===== src/rtl/enc_packer_pkg.sv =====
// -----------------------------------------------------------------------------
// enc_packer_pkg
//   Shared constants for the encoder output packer.
//   ENC_SYM_NUM : symbols per beat (input and output)
//   EGF_ORDER   : bits per symbol (GF order)
//   ENC_RES_NUM : residue depth in symbols (two beats)
// -----------------------------------------------------------------------------
package enc_packer_pkg;

  localparam int ENC_SYM_NUM = 4;
  localparam int EGF_ORDER   = 8;
  localparam int ENC_RES_NUM = 2 * ENC_SYM_NUM;

endpackage : enc_packer_pkg


===== src/rtl/enc_packer_merge.sv =====
// -----------------------------------------------------------------------------
// enc_packer_merge
//   Combinational next-residue builder. Shifts the residue down by the number
//   of symbols leaving on the output beat, then overlays the incoming symbols
//   starting at lane rem_i.
// Ports
//   res_data_i  : current residue, RES_NUM symbols, lane 0 oldest
//   shift_i     : symbols leaving this cycle (0 when no output fire)
//   rem_i       : residue count after the shift; first free lane
//   for_data_i  : incoming beat, SYM_NUM symbols, lane 0 oldest
//   wr_count_i  : symbols to append (0 when no input fire)
//   res_data_o  : next residue
// -----------------------------------------------------------------------------
module enc_packer_merge
  import enc_packer_pkg::*;
#(
  parameter int SYM_NUM   = ENC_SYM_NUM,
  parameter int SYM_WIDTH = EGF_ORDER
) (
  input  logic [2*SYM_NUM*SYM_WIDTH-1:0]    res_data_i,
  input  logic [$clog2(SYM_NUM+1)-1:0]      shift_i,
  input  logic [$clog2(2*SYM_NUM+1)-1:0]    rem_i,
  input  logic [SYM_NUM*SYM_WIDTH-1:0]      for_data_i,
  input  logic [$clog2(SYM_NUM+1)-1:0]      wr_count_i,
  output logic [2*SYM_NUM*SYM_WIDTH-1:0]    res_data_o
);

  localparam int RES_NUM = 2 * SYM_NUM;

  logic [SYM_WIDTH-1:0] sym;

  // NOTE: every variable written here gets a default first, so no path leaves
  // it unassigned and no latch is inferred.
  always_comb begin
    res_data_o = '0;
    sym        = '0;
    for (int i = 0; i < RES_NUM; i++) begin
      sym = '0;
      // Shift-down: vacated top lanes fill with zero, which keeps every lane
      // at or above the residue count cleared.
      if (i + int'(shift_i) < RES_NUM) begin
        sym = res_data_i[(i + int'(shift_i))*SYM_WIDTH +: SYM_WIDTH];
      end
      // rem_i <= SYM_NUM and wr_count_i <= SYM_NUM, so the append window
      // always fits inside the residue.
      if ((i >= int'(rem_i)) && (i < int'(rem_i) + int'(wr_count_i))) begin
        sym = for_data_i[(i - int'(rem_i))*SYM_WIDTH +: SYM_WIDTH];
      end
      res_data_o[i*SYM_WIDTH +: SYM_WIDTH] = sym;
    end
  end

endmodule : enc_packer_merge


===== src/rtl/enc_packer.sv =====
// -----------------------------------------------------------------------------
// enc_packer
//   Repacks variable-fill beats from the output formatter into dense
//   SYM_NUM-symbol beats. A beat flagged for_last closes the codeword: input
//   is blocked until the residue drains, and the final (possibly partial or
//   empty) beat carries out_last.
// Ports
//   clk, rst     : clock; synchronous active-high reset
//   for_valid    : input beat valid
//   for_ready    : input beat accepted when for_valid && for_ready
//   for_request  : valid symbols in for_data lanes [0..for_request-1]
//   for_data     : input symbols, lane 0 oldest
//   for_last     : input beat closes the codeword
//   out_valid    : output beat valid
//   out_ready    : sink accepts when out_valid && out_ready
//   out_data     : packed symbols, lane 0 oldest, lanes >= out_count zero
//   out_count    : valid symbols in out_data
//   out_last     : final beat of the codeword
// -----------------------------------------------------------------------------
module enc_packer
  import enc_packer_pkg::*;
#(
  parameter int SYM_NUM   = ENC_SYM_NUM,
  parameter int SYM_WIDTH = EGF_ORDER
) (
  input  logic                           clk,
  input  logic                           rst,
  input  logic                           for_valid,
  output logic                           for_ready,
  input  logic [$clog2(SYM_NUM+1)-1:0]   for_request,
  input  logic [SYM_NUM*SYM_WIDTH-1:0]   for_data,
  input  logic                           for_last,
  output logic                           out_valid,
  input  logic                           out_ready,
  output logic [SYM_NUM*SYM_WIDTH-1:0]   out_data,
  output logic [$clog2(SYM_NUM+1)-1:0]   out_count,
  output logic                           out_last
);

  localparam int RES_NUM = 2 * SYM_NUM;
  localparam int CW      = $clog2(SYM_NUM + 1);
  localparam int RW      = $clog2(RES_NUM + 1);

  logic [RES_NUM*SYM_WIDTH-1:0] res_data_q, res_data_d;
  logic [RW-1:0]                res_count_q, res_count_d;
  logic                         flush_q, flush_d;

  logic          out_fire, in_fire;
  logic [RW-1:0] rem;
  logic [CW-1:0] shift, wr_count;

  // Output beat straight from the residue head.
  assign out_count = (res_count_q >= RW'(SYM_NUM)) ? CW'(SYM_NUM) : res_count_q[CW-1:0];
  assign out_valid = !rst && ((res_count_q >= RW'(SYM_NUM)) || flush_q);
  assign out_last  = flush_q && (res_count_q <= RW'(SYM_NUM));

  always_comb begin
    out_data = '0;
    for (int i = 0; i < SYM_NUM; i++) begin
      if (i < int'(out_count)) begin
        out_data[i*SYM_WIDTH +: SYM_WIDTH] = res_data_q[i*SYM_WIDTH +: SYM_WIDTH];
      end
    end
  end

  // Ready looks at what remains after this cycle's output, so a full residue
  // beat can leave while the next one arrives. No path from for_valid.
  assign out_fire  = out_valid && out_ready;
  assign shift     = out_fire ? out_count : '0;
  assign rem       = res_count_q - RW'(shift);
  assign for_ready = !rst && !flush_q && (rem <= RW'(SYM_NUM));
  assign in_fire   = for_valid && for_ready;
  assign wr_count  = in_fire ? for_request : '0;

  assign res_count_d = rem + RW'(wr_count);

  // in_fire needs !flush and out_last needs flush, so the two never collide.
  always_comb begin
    flush_d = flush_q;
    if (in_fire && for_last) begin
      flush_d = 1'b1;
    end else if (out_fire && out_last) begin
      flush_d = 1'b0;
    end
  end

  enc_packer_merge #(
    .SYM_NUM   (SYM_NUM),
    .SYM_WIDTH (SYM_WIDTH)
  ) u_merge (
    .res_data_i (res_data_q),
    .shift_i    (shift),
    .rem_i      (rem),
    .for_data_i (for_data),
    .wr_count_i (wr_count),
    .res_data_o (res_data_d)
  );

  // NOTE: state registers use non-blocking assignments so every flop samples
  // the pre-edge values regardless of block ordering.
  // NOTE: the residue is cleared on reset on purpose: the merge relies on
  // lanes above res_count being zero, and a mid-codeword reset must discard
  // stale symbols.
  always_ff @(posedge clk) begin
    if (rst) begin
      res_data_q  <= '0;
      res_count_q <= '0;
      flush_q     <= 1'b0;
    end else begin
      res_data_q  <= res_data_d;
      res_count_q <= res_count_d;
      flush_q     <= flush_d;
    end
  end

endmodule : enc_packer

===== config.mk =====
export PLATFORM = asap7
export DESIGN_NAME = enc_packer
export DESIGN_NICKNAME = d
export VERILOG_FILES = /design/src/rtl/enc_packer_pkg.sv /design/src/rtl/enc_packer_merge.sv /design/src/rtl/enc_packer.sv
export SDC_FILE = /design/constraint.sdc
export NUM_CORES = 1
export LEC_CHECK = 0
export BUFFER_PORTS_ARGS = -buffer_cell BUFx2_ASAP7_75t_R
export CAP_MARGIN = 25
export CELL_PAD_IN_SITES_DETAIL_PLACEMENT = 1
export CELL_PAD_IN_SITES_GLOBAL_PLACEMENT = 2
export CORE_MARGIN = 0.5
export CORE_UTILIZATION = 41
export CORNER = TC
export CTS_BUF_LIST = BUFx16f_ASAP7_75t_R
export DETAILED_ROUTE_END_ITERATION = 10
export PLACE_DENSITY_LB_ADDON = 0.1
export SLEW_MARGIN = 20
export SYNTH_ARGS = -nofsm -noshare
export SYNTH_HDL_FRONTEND = slang
export SYNTH_SLANG_ARGS = --single-unit

===== constraint.sdc =====
# times in ps, capacitances in fF
create_clock -name clk -period 1020 [get_ports clk]
set_clock_uncertainty 5 [all_clocks]
set_input_delay 102 -clock clk [delete_from_list [all_inputs] [get_ports clk]]
set_output_delay 102 -clock clk [all_outputs]
set_load 0.5 [all_outputs]

== Word level (Yosys, flattened, before mapping) ==
Cells that the tools add are included.
Word-level totals
  memories: 0
  memory bits (read-only): 0
  RAM bits: 0
  logic and storage cells: 113
  output and inout bits: 38
  register bits after elaboration: 69
  bits in latches: 0
Cells by class
  bitwise gates (word level): 0
  eq/ne operators: 0
  add/sub/neg operators: 18
  reductions and logical operators: 20
  multiplexer cells: 25
  divide/modulo/power cells: 0
  multiply operators: 0
  shifts and indexed selects: 16
  $lt $le $gt $ge: 31
Operators with widths (count)
  variable part select 64 x 32 -> 8 bit: 7
  variable part select 32 x 32 -> 8 bit: 8
  less-than comparator 32 x 5 -> 1 bit, second input constant: 7
  two-way mux 8 bit: 20
  less-than comparator 4 x 32 -> 1 bit, first input constant: 4
  less-than comparator 3 x 32 -> 1 bit, first input constant: 2
  variable part select 64 x 7 -> 8 bit: 1
  less-than comparator 2 x 32 -> 1 bit, first input constant: 1
  subtractor 3 x 4 -> 5 bit, first input constant: 4
  adder 3 x 3 -> 4 bit, first input constant: 4
  greater-or-equal comparator 3 x 4 -> 1 bit, first input constant: 4
  logical AND 1 bit: 16
  subtractor 1 x 4 -> 5 bit, first input constant: 2
  subtractor 2 x 4 -> 5 bit, first input constant: 2
  two-way mux 3 bit: 3
  adder 2 x 3 -> 4 bit, first input constant: 2
  greater-or-equal comparator 1 x 4 -> 1 bit, first input constant: 2
  greater-or-equal comparator 2 x 4 -> 1 bit, first input constant: 2
  less-or-equal comparator 4 x 3 -> 1 bit, second input constant: 2
  less-than comparator 1 x 3 -> 1 bit, first input constant: 2
  less-than comparator 2 x 3 -> 1 bit, first input constant: 2
  adder 4 x 3 -> 5 bit: 1
  less-than comparator 1 x 5 -> 1 bit, first input constant: 1
  adder 1 x 3 -> 4 bit, first input constant: 1
  8 further kinds: 10

== Depth between registers and ports, before layout ==
Gate-level depths: netlist of run 1.
  word-level depth: 14
  gate-level depth with buffers: 17
  mapped depth without buffers: 11

== Hierarchy ==
From an unflattened synthesis of run 1, not the netlist that was laid out.
Unflattened totals
  cells, all modules: 948
  area, all modules: 101.185 µm²
Modules (own cells, without submodules)
  enc_packer_merge: instances 1, cells each 644, seq. area each 0.000 µm², area an instance 62.913 µm²
  enc_packer: instances 1, cells each 304, seq. area each 20.120 µm², area an instance 38.272 µm²

== Worst setup path before layout of run 1 ==
No wires, ideal clock.
  path type: input to register
  from: input out_ready
  to: register res_data_q[7]
  path slack: 457.1 ps
  required time: 993.5 ps
  arrival time: 536.4 ps
  stages on the path: 15
  cells stage by stage: BUFx4f > INVx1 > OR4x1 > BUFx3 > AND2x4 > INVx2 > BUFx3 > BUFx2 > FAx1 > NOR2x1 > NAND3x1 > OA31x2 > BUFx3 > NAND2x1 > AOI21x1
On the way
  cells in the longest elaborated chain, start to end: 11
  elaborated cells on any way between the ends: 17
  classes of those cells: 3 x add/sub; 4 x order compare; 2 x shift; 4 x mux; 4 x reduce/logical
RTL lines
  start, declared: line enc_packer.sv:34  | input logic out_ready,
  logical AND 1 bit *: line enc_packer.sv:68  | assign out_fire = out_valid && out_ready;
  two-way mux 3 bit *: line enc_packer.sv:69  | assign shift = out_fire ? out_count : '0;
  subtractor 4 x 3 -> 4 bit: line enc_packer.sv:70  | assign rem = res_count_q - RW'(shift);
  less-or-equal comparator 4 x 3 -> 1 bit: line enc_packer.sv:71  | assign for_ready = !rst && !flush_q && (rem <= RW'(SYM_NUM));
  logical AND 1 bit: line enc_packer.sv:71
  logical AND 1 bit: line enc_packer.sv:72  | assign in_fire = for_valid && for_ready;
  two-way mux 3 bit: line enc_packer.sv:73  | assign wr_count = in_fire ? for_request : '0;
  adder 4 x 3 -> 5 bit: line enc_packer_merge.sv:46  | if ((i >= int'(rem_i)) && (i < int'(rem_i) + int'(wr_count_i))) begin
  less-than comparator 1 x 5 -> 1 bit: line enc_packer_merge.sv:46
  logical AND 1 bit: line enc_packer_merge.sv:46
  two-way mux 8 bit *: line enc_packer_merge.sv:46
  end signal, assigned: line enc_packer.sv:110  | res_data_q <= res_data_d;
  end, declared: line enc_packer.sv:44  | logic [RES_NUM*SYM_WIDTH-1:0] res_data_q, res_data_d;
Every way passes the cells marked *; elsewhere a longest branch is shown, timed or not.
A chain may end at the register's enable or synchronous reset.

== Worst setup path in the final report of run 1 ==
  from: register res_count_q[3]
  to: register res_data_q[40]
On the way
  cells in the longest elaborated chain, start to end: 14
  elaborated cells on any way between the ends: 22
  classes of those cells: 4 x add/sub; 5 x order compare; 2 x shift; 5 x mux; 6 x reduce/logical
RTL lines
  start, declared: line enc_packer.sv:45  | logic [RW-1:0] res_count_q, res_count_d;
  start signal, assigned: line enc_packer.sv:111  | res_count_q <= res_count_d;
  greater-or-equal comparator 4 x 3 -> 1 bit: line enc_packer.sv:53, enc_packer.sv:54
  logical OR 1 bit: line enc_packer.sv:54  | assign out_valid = !rst && ((res_count_q >= RW'(SYM_NUM)) || flush_q);
  logical AND 1 bit: line enc_packer.sv:54
  logical AND 1 bit: line enc_packer.sv:68
  two-way mux 3 bit: line enc_packer.sv:69
  subtractor 4 x 3 -> 4 bit: line enc_packer.sv:70
  less-or-equal comparator 4 x 3 -> 1 bit: line enc_packer.sv:71
  logical AND 1 bit: line enc_packer.sv:71
  logical AND 1 bit: line enc_packer.sv:72
  two-way mux 3 bit: line enc_packer.sv:73
  adder 4 x 3 -> 5 bit: line enc_packer_merge.sv:46
  less-than comparator 4 x 32 -> 1 bit: line enc_packer_merge.sv:46
  logical AND 1 bit: line enc_packer_merge.sv:46
  two-way mux 8 bit *: line enc_packer_merge.sv:46
Marks and branches as above.

==> results.py, run 1 <==
metrics = {
    "run": {
        "maxCapViolCount": 0,
    },
    "logic_synthesis": {
        "async_flop_share_pct": 0,
        "synthTopCellsByCount": "AND2x2 (88), OA21x2 (74), AO21x1 (72)",
        "syn-cell-area_sq_um": 90.6,
        "synth_area_per_cell_sq_um": 0.114,
        "yosys_register_bits": 69,
        "synth_top_area_share_pct": 22.2,
        "synth_fp_nets": 837,
        "ys_types": 43,
        "synth_ff_type": "DFFHQNx1",
        "syn_inst": 796,
        "yosysSeqAreaShare_pct": 22.2,
        "yosysMostFrequentCell": "AND2x2",
        "yosys-top-cells-area": "DFFHQNx1 (22%), AND2x2 (8.5%), OA21x2 (8.3%)",
        "netlist.top_cell.by_area": "DFFHQNx1",
        "yosys_warnings": 1,
    },
    "timing": {
        "slew_violations": 0,
        "period_minus_slack_ps": 779,
        "hold_violations": 0,
        "timing.final.crit_share_pct": 76.4,
        "setup_violations": 0,
        "fin_tns_setup_ps": 0,
        "rsz0062_at_grt": "false",
        "slew_headroom_pct": 37.4,
        "fmax_mhz": 1280,
        "fin_ws_ps": 241,
        "worst_pin_slew_ps": 200,
        "hold-worst-slack_ps": 77.2,
    },
    "power_and_ir_drop": {
        "finalPower_mw": 0.290,
        "cellLeakagePower_nw": 98.3,
        "power.density_nw_per_um2": 2950,
        "max-vdd-ir-drop_mv": 1.52,
    },
    "route": {
        "first_pass_iters": 4,
        "via_per_inst": 8.63,
        "detail_route.iter0.violations": 297,
        "m2_length_mm": 1.11,
        "wire_per_inst_microns": 3.18,
        "vias": 8106,
        "drcViolationCount": 0,
        "routed_wirelength_mm": 2.99,
        "wl_m3_mm": 1.55,
        "ant_nets": 0,
        "dr_wl_m4_microns": 277,
    },
    "setup_path": {
        "worstPathArrival_ps": 806,
        "crit_required_ps": 1047,
        "end_kind": "register",
        "worstSetupStartpointType": "register",
        "worst-setup-path-type": "register to register",
        "crit_fanout": 44,
    },
    "floorplanning": {
        "ios": 78,
        "start_util_pct": 42.0,
        "die_h_microns": 15.9,
        "die-area_sq_um": 252,
        "core_sq_um": 216,
        "rows": 54,
        "dieWidth_microns": 15.9,
    },
    "grt": {
        "grtUsageTotal_pct": 14.3,
        "overflow": 0,
        "grt_first_pass_wirelength_mm": 4.32,
        "grt_pass1_vias": 7306,
        "grt_max_degree": 55,
    },
    "clocking": {
        "clockRootBuffer": "BUFx16f",
        "path_clk_slew_ps": 11,
        "cts_buffers": 9,
        "htreeDepth": 3,
        "cts_tree": "built",
        "postCtsSetupBuffers": 0,
        "cts_buffer_depth": 2,
        "clock_sinks": 69,
        "insertion_delay_ps": 48,
        "postCtsHoldBufs": 0,
        "post_cts_resized": 0,
    },
    "placement": {
        "dp_hpwl_mm": 2.28,
        "io_buffers": 77,
        "post-place-ws_ps": 264,
        "dp_cells": 923,
        "gp_congestion": 0.622,
        "placed_cell_area_sq_um": 94.7,
    },
    "final_layout": {
        "syn2layout_area_growth_pct": 8.48,
        "fin_cells": 939,
        "post-route-util_pct": 45.6,
        "nets": 867,
        "n_antenna_cell": 0,
        "fin_area_sq_um": 98.3,
        "drive_gt1_share_pct": 41.3,
    },
    "hold_path": {
        "hp-class": "register to register",
    },
    "status": {
        "status": "finished clean",
    },
}
[final timing paths]
path	from	end	slack, ps	depth (start not counted)
worst max-delay path	res_count_q[3]	res_data_q[40]	241	11
worst min-delay path	res_data_q[55]	res_data_q[55]	77	2
worst max register to register	res_count_q[3]	res_data_q[40]	241	11
worst min register to register	res_data_q[55]	res_data_q[55]	77	2
[worst max-delay path: stages (launching register included)]
cell and delay [ps]:
DFFHQNx1 80, AND2x4 49, INVx1 50, OR4x1 46, BUFx3 41, AND2x4 63
INVx2 81, FAx1 135, OA211x2 74, AOI211x1 34, OA211x2 41, AO22x1 26
[cell usage in the layout (no fill, tap or decap), types with 4 or more instances in the layout]
cell type,instances
OA211x2,34
OA22x2,8
NAND3x1,4
BUFx3,6
OR4x1,10
AO32x1,12
OA21x2,74
XNOR2x2,4
NOR2x1,52
AND2x2,88
INVx1,34
OAI22x1,10
AO221x1,5
OAI21x1,4
AND3x1,67
BUFx16f,10
AO222x2,8
OR3x1,52
OA31x2,4
OR2x2,5
INVx2,4
BUFx2,77
DFFHQNx1,69
NAND2x1,59
OA222x2,11
AOI21x1,26
AO21x1,72
[where the power goes]
group / switching (mW) / total [mW] / internal [mW]
clock: 0.0378 / 0.106 / 0.0684
sequential: 0.00815 / 0.0993 / 0.0912
combinational: 0.0449 / 0.0840 / 0.0391
[metal layers]
layer  up-vias  part of all wire (%)  global-route usage [%]
M7           -                     0                       0
M6           0                     0                       0
M5           0                   1.9                    2.86
M4          58                   9.3                    3.14
M3         551                    52                    30.9
M2        4559                    37                    32.2
M1        2938                     -                       -
[state kept, by name, summed over array words and instances, names as in the netlist]
register	cells
res_data_q	64
res_count_q	4
flush_q	1
[area by class of cell]
cell class	count	area, sq um
clock buffer	10	3.21
clock inverter	6	0.335
fill	1492	117
inverter	34	1.53
multi-input combinational	629	63.8
sequential	69	20.1
tap	108	3.15
timing repair buffer	83	6.14
[cells by family (layout without fill, tap and decap cells)]
group,Yosys count,after routing,share of synthesized area [%]
compound gates,277,277,35.0
xor+xnor,5,5,0.901
fa+ha+maj,2,2,0.370
buf+inv,98,133,7.37
flops,69,69,22.2
simple gates,345,345,34.1
(Power assumes the default switching activity.)
==> run 2, diff against run 1 <==
--- a/config.mk
+++ b/config.mk
@@ -5,12 +5,13 @@
 export SDC_FILE = /design/constraint.sdc
 export NUM_CORES = 1
 export LEC_CHECK = 0
+export ABC_AREA = 1
 export BUFFER_PORTS_ARGS = -buffer_cell BUFx2_ASAP7_75t_R
 export CAP_MARGIN = 25
 export CELL_PAD_IN_SITES_DETAIL_PLACEMENT = 1
 export CELL_PAD_IN_SITES_GLOBAL_PLACEMENT = 2
 export CORE_MARGIN = 0.5
-export CORE_UTILIZATION = 41
+export CORE_UTILIZATION = 34
 export CORNER = TC
 export CTS_BUF_LIST = BUFx16f_ASAP7_75t_R
 export DETAILED_ROUTE_END_ITERATION = 10
==> constraint.sdc (replaced) <==
# times in ps, capacitances in fF
create_clock -name clk -period 630 [get_ports clk]
set_clock_uncertainty 5 [all_clocks]
set_input_delay 63 -clock clk [delete_from_list [all_inputs] [get_ports clk]]
set_output_delay 63 -clock clk [all_outputs]
set_load 0.5 [all_outputs]
==> results.py, run 2 <==
metrics = {
    "final_layout": {
        "top_register": "res_data_q",
        "reg_top3": "res_data_q: 64 flops, res_count_q: 4 flops, flush_q: 1 flops",
        "largest_register_ff_count": 64,
        "fin_cells": 1145,
        "nets": 1054,
        "n_antenna_cell": 0,
        "drive_gt1_share_pct": 23.6,
        "layout_commonest_cell": "NOR2x1",
        "n_fill_cell": 1993,
        "final_cell_mix": "NOR2x1 (143), AO21x1 (142), INVx1 (96), AOI21x1 (92), BUFx2 (77)",
        "syn2layout_area_growth_pct": 10.1,
    },
    "setup_path": {
        "cp_slowest_cell": "FAx1",
        "worstSetupStartpointType": "register",
        "worst-setup-path-type": "register to register",
        "crit_required_ps": 652,
        "worstPathArrival_ps": 621,
        "path_cells": "NAND2x2, OAI21x1, NOR2x2, AO21x2, OAI21x1, NOR3x2, NAND2x1, FAx1, BUFx3, NOR2x1, INVx1, OA21x2, NAND2x2, NAND2x1, AOI21x1",
        "slowest_delay_ps": 77,
        "crit_fanout": 12,
        "end_kind": "register",
        "reg2reg_depth": 15,
    },
    "timing": {
        "slew_headroom_pct": 44.4,
        "worst_pin_slew_ps": 178,
        "timing.final.crit_share_pct": 95.2,
        "period_minus_slack_ps": 600,
        "setup_violations": 0,
        "slew_violations": 0,
        "fmax_mhz": 1670,
        "rsz0062_at_grt": "false",
        "fin_tns_setup_ps": 0,
        "hold_violations": 0,
    },
    "clocking": {
        "htreeDepth": 3,
        "cts_buffers": 9,
        "cts_buffer_depth": 2,
        "clockRootBuffer": "BUFx16f",
        "insertion_delay_ps": 50,
        "path_clk_slew_ps": 11,
        "clock_sinks": 69,
        "postCtsHoldBufs": 0,
        "cts_tree": "built",
    },
    "logic_synthesis": {
        "synth_comb_area_leader": "simple AND/OR/NAND/NOR gates",
        "synthTopCellsByCount": "NOR2x1 (144), AO21x1 (142), INVx1 (93)",
        "yosys_register_bits": 69,
        "yosys-top-cells-area": "DFFHQNx1 (19%), NOR2x1 (12%), AO21x1 (12%)",
        "synth-compound-area-share_pct": 33.7,
        "yosys.area_share.simple_pct": 36.7,
        "synth_fp_nets": 1002,
        "yosys_warnings": 1,
        "synth_top_area_share_pct": 19.4,
        "synthXorXnorAreaFrac_pct": 0.929,
        "netlist.top_cell.by_area": "DFFHQNx1",
        "synth_area_per_cell_sq_um": 0.108,
        "yosysMostFrequentCell": "NOR2x1",
        "synth_ff_type": "DFFHQNx1",
        "syn_inst": 961,
        "syn-cell-area_sq_um": 104,
        "yosysSeqAreaShare_pct": 19.4,
        "synth_fa_ha_area_share_pct": 0.197,
        "ys_types": 32,
        "async_flop_share_pct": 0,
    },
    "power_and_ir_drop": {
        "cellLeakagePower_nw": 105,
        "max-vdd-ir-drop_mv": 1.37,
        "power.density_nw_per_um2": 4640,
    },
    "run": {
        "maxCapViolCount": 0,
    },
    "route": {
        "drcViolationCount": 0,
        "wire_per_inst_microns": 2.88,
        "via_per_inst": 7.48,
        "detail_route.iter0.violations": 162,
        "vias": 8561,
        "wl_m3_mm": 1.69,
        "top_layer": "M5",
        "first_pass_iters": 4,
        "routed_wirelength_mm": 3.29,
        "ant_nets": 0,
        "dr_wl_m4_microns": 160,
        "m2_length_mm": 1.39,
    },
    "floorplanning": {
        "die_h_microns": 18.5,
        "dieWidth_microns": 18.5,
        "core_sq_um": 300,
        "rows": 64,
        "ios": 78,
        "die-area_sq_um": 340,
        "start_util_pct": 34.5,
    },
    "grt": {
        "grtUsageTotal_pct": 11.7,
        "grt_first_pass_wirelength_mm": 4.75,
        "grt_pass1_vias": 7828,
        "grt_max_degree": 90,
        "overflow": 0,
    },
    "hold_path": {
        "hp-class": "input pin to register",
        "holdPathStages": 3,
    },
    "placement": {
        "dp_cells": 1125,
        "io_buffers": 77,
        "gp_congestion": 0.589,
        "dp_hpwl_mm": 2.49,
    },
    "status": {
        "status": "finished clean",
    },
}
run 2: routing by layer:
layer  vias up  GRT usage [%]
M7           -              0
M6           0              0
M5           0           1.83
M4          59           1.83
M3         364           25.2
M2        4795           27.5
M1        3343              -
run 2: report_power, final:
part / internal, mW / switching (mW) / leakage (nW)
Sequential: 0.152 / 0.00981 / 15.3
Combinational: 0.0779 / 0.130 / 84.6
Clock: 0.0995 / 0.0592 / 4.83
run 2: path summary, 6_finish.rpt:
check	startpoint	to	slack, ps
max	res_count_q[2]	res_data_q[35]	30
min	for_last	flush_q	36
min reg2reg	flush_q	flush_q	62
max reg2reg	res_count_q[2]	res_data_q[35]	30
run 2: area by class of cell:
type | instances | area, sq um | share of cell area (%)
timing repair buffer | 106 | 8.44 | 7.41
tap | 128 | 3.73 | 3.28
multi-input combinational | 730 | 74.1 | 65.1
sequential | 69 | 20.1 | 17.7
inverter | 97 | 4.32 | 3.79
clock buffer | 9 | 2.89 | 2.53
clock inverter | 6 | 0.306 | 0.269
run 2: kinds of logic after synthesis:
group | Yosys count
AOI/OAI and AO/OA | 337
DFF | 69
and+or+nand+nor | 386
xor gates and xnor gates | 6
adders and majority gates | 1
buffers and inverters | 162
run 2: repair_timing:
item,in CTS,in global routing
setup buffers,0,5
gates resized for setup,0,1
endpoints found under the setup margin,0,18
run 2: per-stage QoR:
step | total power [mW] | utilization, % | cell area [sq um] | setup slack [ps] | hold slack, ps
2_1_floorplan | 0.331 | - | 104 | 19.1 | 59.7
3_3_place_gp | 0.371 | 36.7 | 110 | -12.0 | 62.6
3_5_place_dp | 0.371 | 36.7 | 110 | -18.5 | 61.6
4_1_cts | 0.529 | 37.8 | 113 | 11.0 | 34.3
5_1_grt | 0.545 | 37.9 | 114 | 2.66 | 34.9
6_report | 0.528 | 37.9 | 114 | 30.4 | 36.4
run 2: critical path, delay by kind of cell, from the launching register on:
family,cells,cell delay [ps]
AO/OA/AOI/OAI,5,176
adder cells (fa/ha/maj),1,77
buffers and inverters,2,48
flip-flops,1,70
AND/OR/NAND/NOR,7,192
==> run 3, diff against run 2 <==
--- a/config.mk
+++ b/config.mk
@@ -5,7 +5,6 @@
 export SDC_FILE = /design/constraint.sdc
 export NUM_CORES = 1
 export LEC_CHECK = 0
-export ABC_AREA = 1
 export BUFFER_PORTS_ARGS = -buffer_cell BUFx2_ASAP7_75t_R
 export CAP_MARGIN = 25
 export CELL_PAD_IN_SITES_DETAIL_PLACEMENT = 1
==> results.py, run 3 (synthesis results as in run 1) <==
metrics = {
    "power_and_ir_drop": {
        "p_int_mw": 0.325,
        "sw_frac_of_total_pct": 32.3,
        "clock_power_share_pct": 37.7,
        "p_sw_mw": 0.155,
        "finalPower_mw": 0.480,
        "cellLeakagePower_nw": 101,
        "max-vdd-ir-drop_mv": 1.97,
        "power_frac_comb_pct": 28.9,
        "power.density_nw_per_um2": 4790,
        "pwr-share-seq_pct": 33.4,
    },
    "clocking": {
        "cts_buffer_depth": 2,
        "postCtsHoldBufs": 0,
        "insertion_delay_ps": 50,
        "clockRootBuffer": "BUFx16f",
        "path_clk_slew_ps": 12,
        "cts_buffers": 9,
        "htreeDepth": 3,
        "post_cts_resized": 0,
        "clock_sinks": 69,
        "postCtsSetupBuffers": 0,
        "cts_tree": "built",
    },
    "timing": {
        "hold_violations": 0,
        "slew_violations": 0,
        "rsz0062_at_grt": "false",
        "slew_headroom_pct": 24.7,
        "fmax_mhz": 1680,
        "setup_violations": 0,
        "worst_pin_slew_ps": 241,
        "timing.final.crit_share_pct": 94.4,
        "period_minus_slack_ps": 595,
        "fin_tns_setup_ps": 0,
    },
    "route": {
        "detail_route.iter0.violations": 291,
        "via_per_inst": 8.52,
        "vias": 8222,
        "ant_nets": 0,
        "first_pass_iters": 5,
        "wire_per_inst_microns": 3.34,
        "drcViolationCount": 0,
        "routed_wirelength_mm": 3.23,
    },
    "hold_path": {
        "hp-class": "input pin to register",
        "hold_start": "for_last",
        "holdPathStages": 3,
    },
    "setup_path": {
        "worstSetupStartpointType": "register",
        "crit_required_ps": 654,
        "crit_fanout": 33,
        "worstPathArrival_ps": 618,
        "reg2reg_depth": 12,
        "startpoint": "res_count_q[3]",
        "worst-setup-path-type": "register to register",
        "r2r-start": "res_count_q[3]",
        "rrSetupSlack_ps": 35,
        "end_kind": "register",
    },
    "final_layout": {
        "top_register": "res_data_q",
        "largest_register_ff_count": 64,
        "nets": 881,
        "syn2layout_area_growth_pct": 10.7,
        "drive_gt1_share_pct": 42.5,
        "n_antenna_cell": 0,
        "seq_area_sq_um": 20.1,
        "reg_top3": "res_data_q: 64 flops, res_count_q: 4 flops, flush_q: 1 flops",
        "n_fill_cell": 1654,
        "layout_commonest_cell": "AND2x2",
        "final_cell_mix": "AND2x2 (88), BUFx2 (77), OA21x2 (74), AO21x1 (72), DFFHQNx1 (69)",
        "multi_input_area_sq_um": 63.8,
    },
    "floorplanning": {
        "rows": 60,
        "core_sq_um": 263,
        "die-area_sq_um": 300,
        "die_h_microns": 17.3,
        "ios": 78,
        "dieWidth_microns": 17.3,
        "start_util_pct": 34.4,
    },
    "placement": {
        "io_buffers": 77,
        "gp_congestion": 0.623,
        "dp_hpwl_mm": 2.52,
    },
    "grt": {
        "overflow": 0,
        "grt_max_degree": 42,
        "grt_pass1_vias": 7389,
        "grt_first_pass_wirelength_mm": 4.59,
        "grtUsageTotal_pct": 12.7,
    },
    "status": {
        "status": "finished clean",
    },
    "run": {
        "maxCapViolCount": 0,
    },
}
==> run 3: cell count changes in the layout (fill, tap and decap cells not counted), sizes merged, moves of 36 or more <==
cell / change
INV: -64
NAND3: -36
AOI21: -66
OA21: +38
AO21: -70
NOR2: -93
==> run 3: metal layers <==
layer	track usage, %	wire length [microns]	share of wire [%]
M7	0	0	0
M6	0	0	0
M5	2.55	74	2.3
M4	2.18	215	6.7
M3	27.2	1650	51
M2	29.6	1290	40
==> run 3: power by group through the flow <==
stage | clock [mW] | combinational [mW] | sequential [mW]
global placement | 0 | 0.137 | 0.164
CTS | 0.182 | 0.138 | 0.160
finish | 0.181 | 0.139 | 0.161
floorplan | 0 | 0.113 | 0.159
global route | 0.186 | 0.144 | 0.161
detailed placement | 0 | 0.138 | 0.164
==> run 3: worst max-delay path: stages (launching register included) <==
cell and delay (ps):
DFFHQNx1 78, AND2x4 48, INVx1 50, OR4x1 59, AND2x4 44, INVx2 22, FAx1 87, BUFx3 39
NOR2x1 14, NAND3x1 16, AO31x2 47, OR3x1 41, AOI21x1 14
==> run 3: area by class of cell <==
class | count | share of cell area, %
Tap cell | 120 | 3.49
Clock buffer | 10 | 3.20
Clock inverter | 6 | 0.727
Inverter | 34 | 1.53
Sequential cell | 69 | 20.1
Multi-Input combinational cell | 629 | 63.6
Timing Repair Buffer | 97 | 7.35
==> run 3: path summary, 6_finish.rpt <==
path                         end
setup / recovery  res_data_q[32]
hold / removal           flush_q
setup reg to reg  res_data_q[32]
hold reg to reg   res_data_q[55]
==> run 3: through the flow <==
step	hold slack, ps	instance area (sq um)	instances	worst slack (ps)	util (%)
floorplan	72.0	90.6	796	97.6	-
global placement	74.8	96.3	949	60.3	36.6
detailed placement	75.5	96.3	949	45.2	36.6
CTS	47.6	100	965	43.9	38.1
global route	47.9	100	965	19.0	38.1
finish	48.4	100	965	35.5	38.1
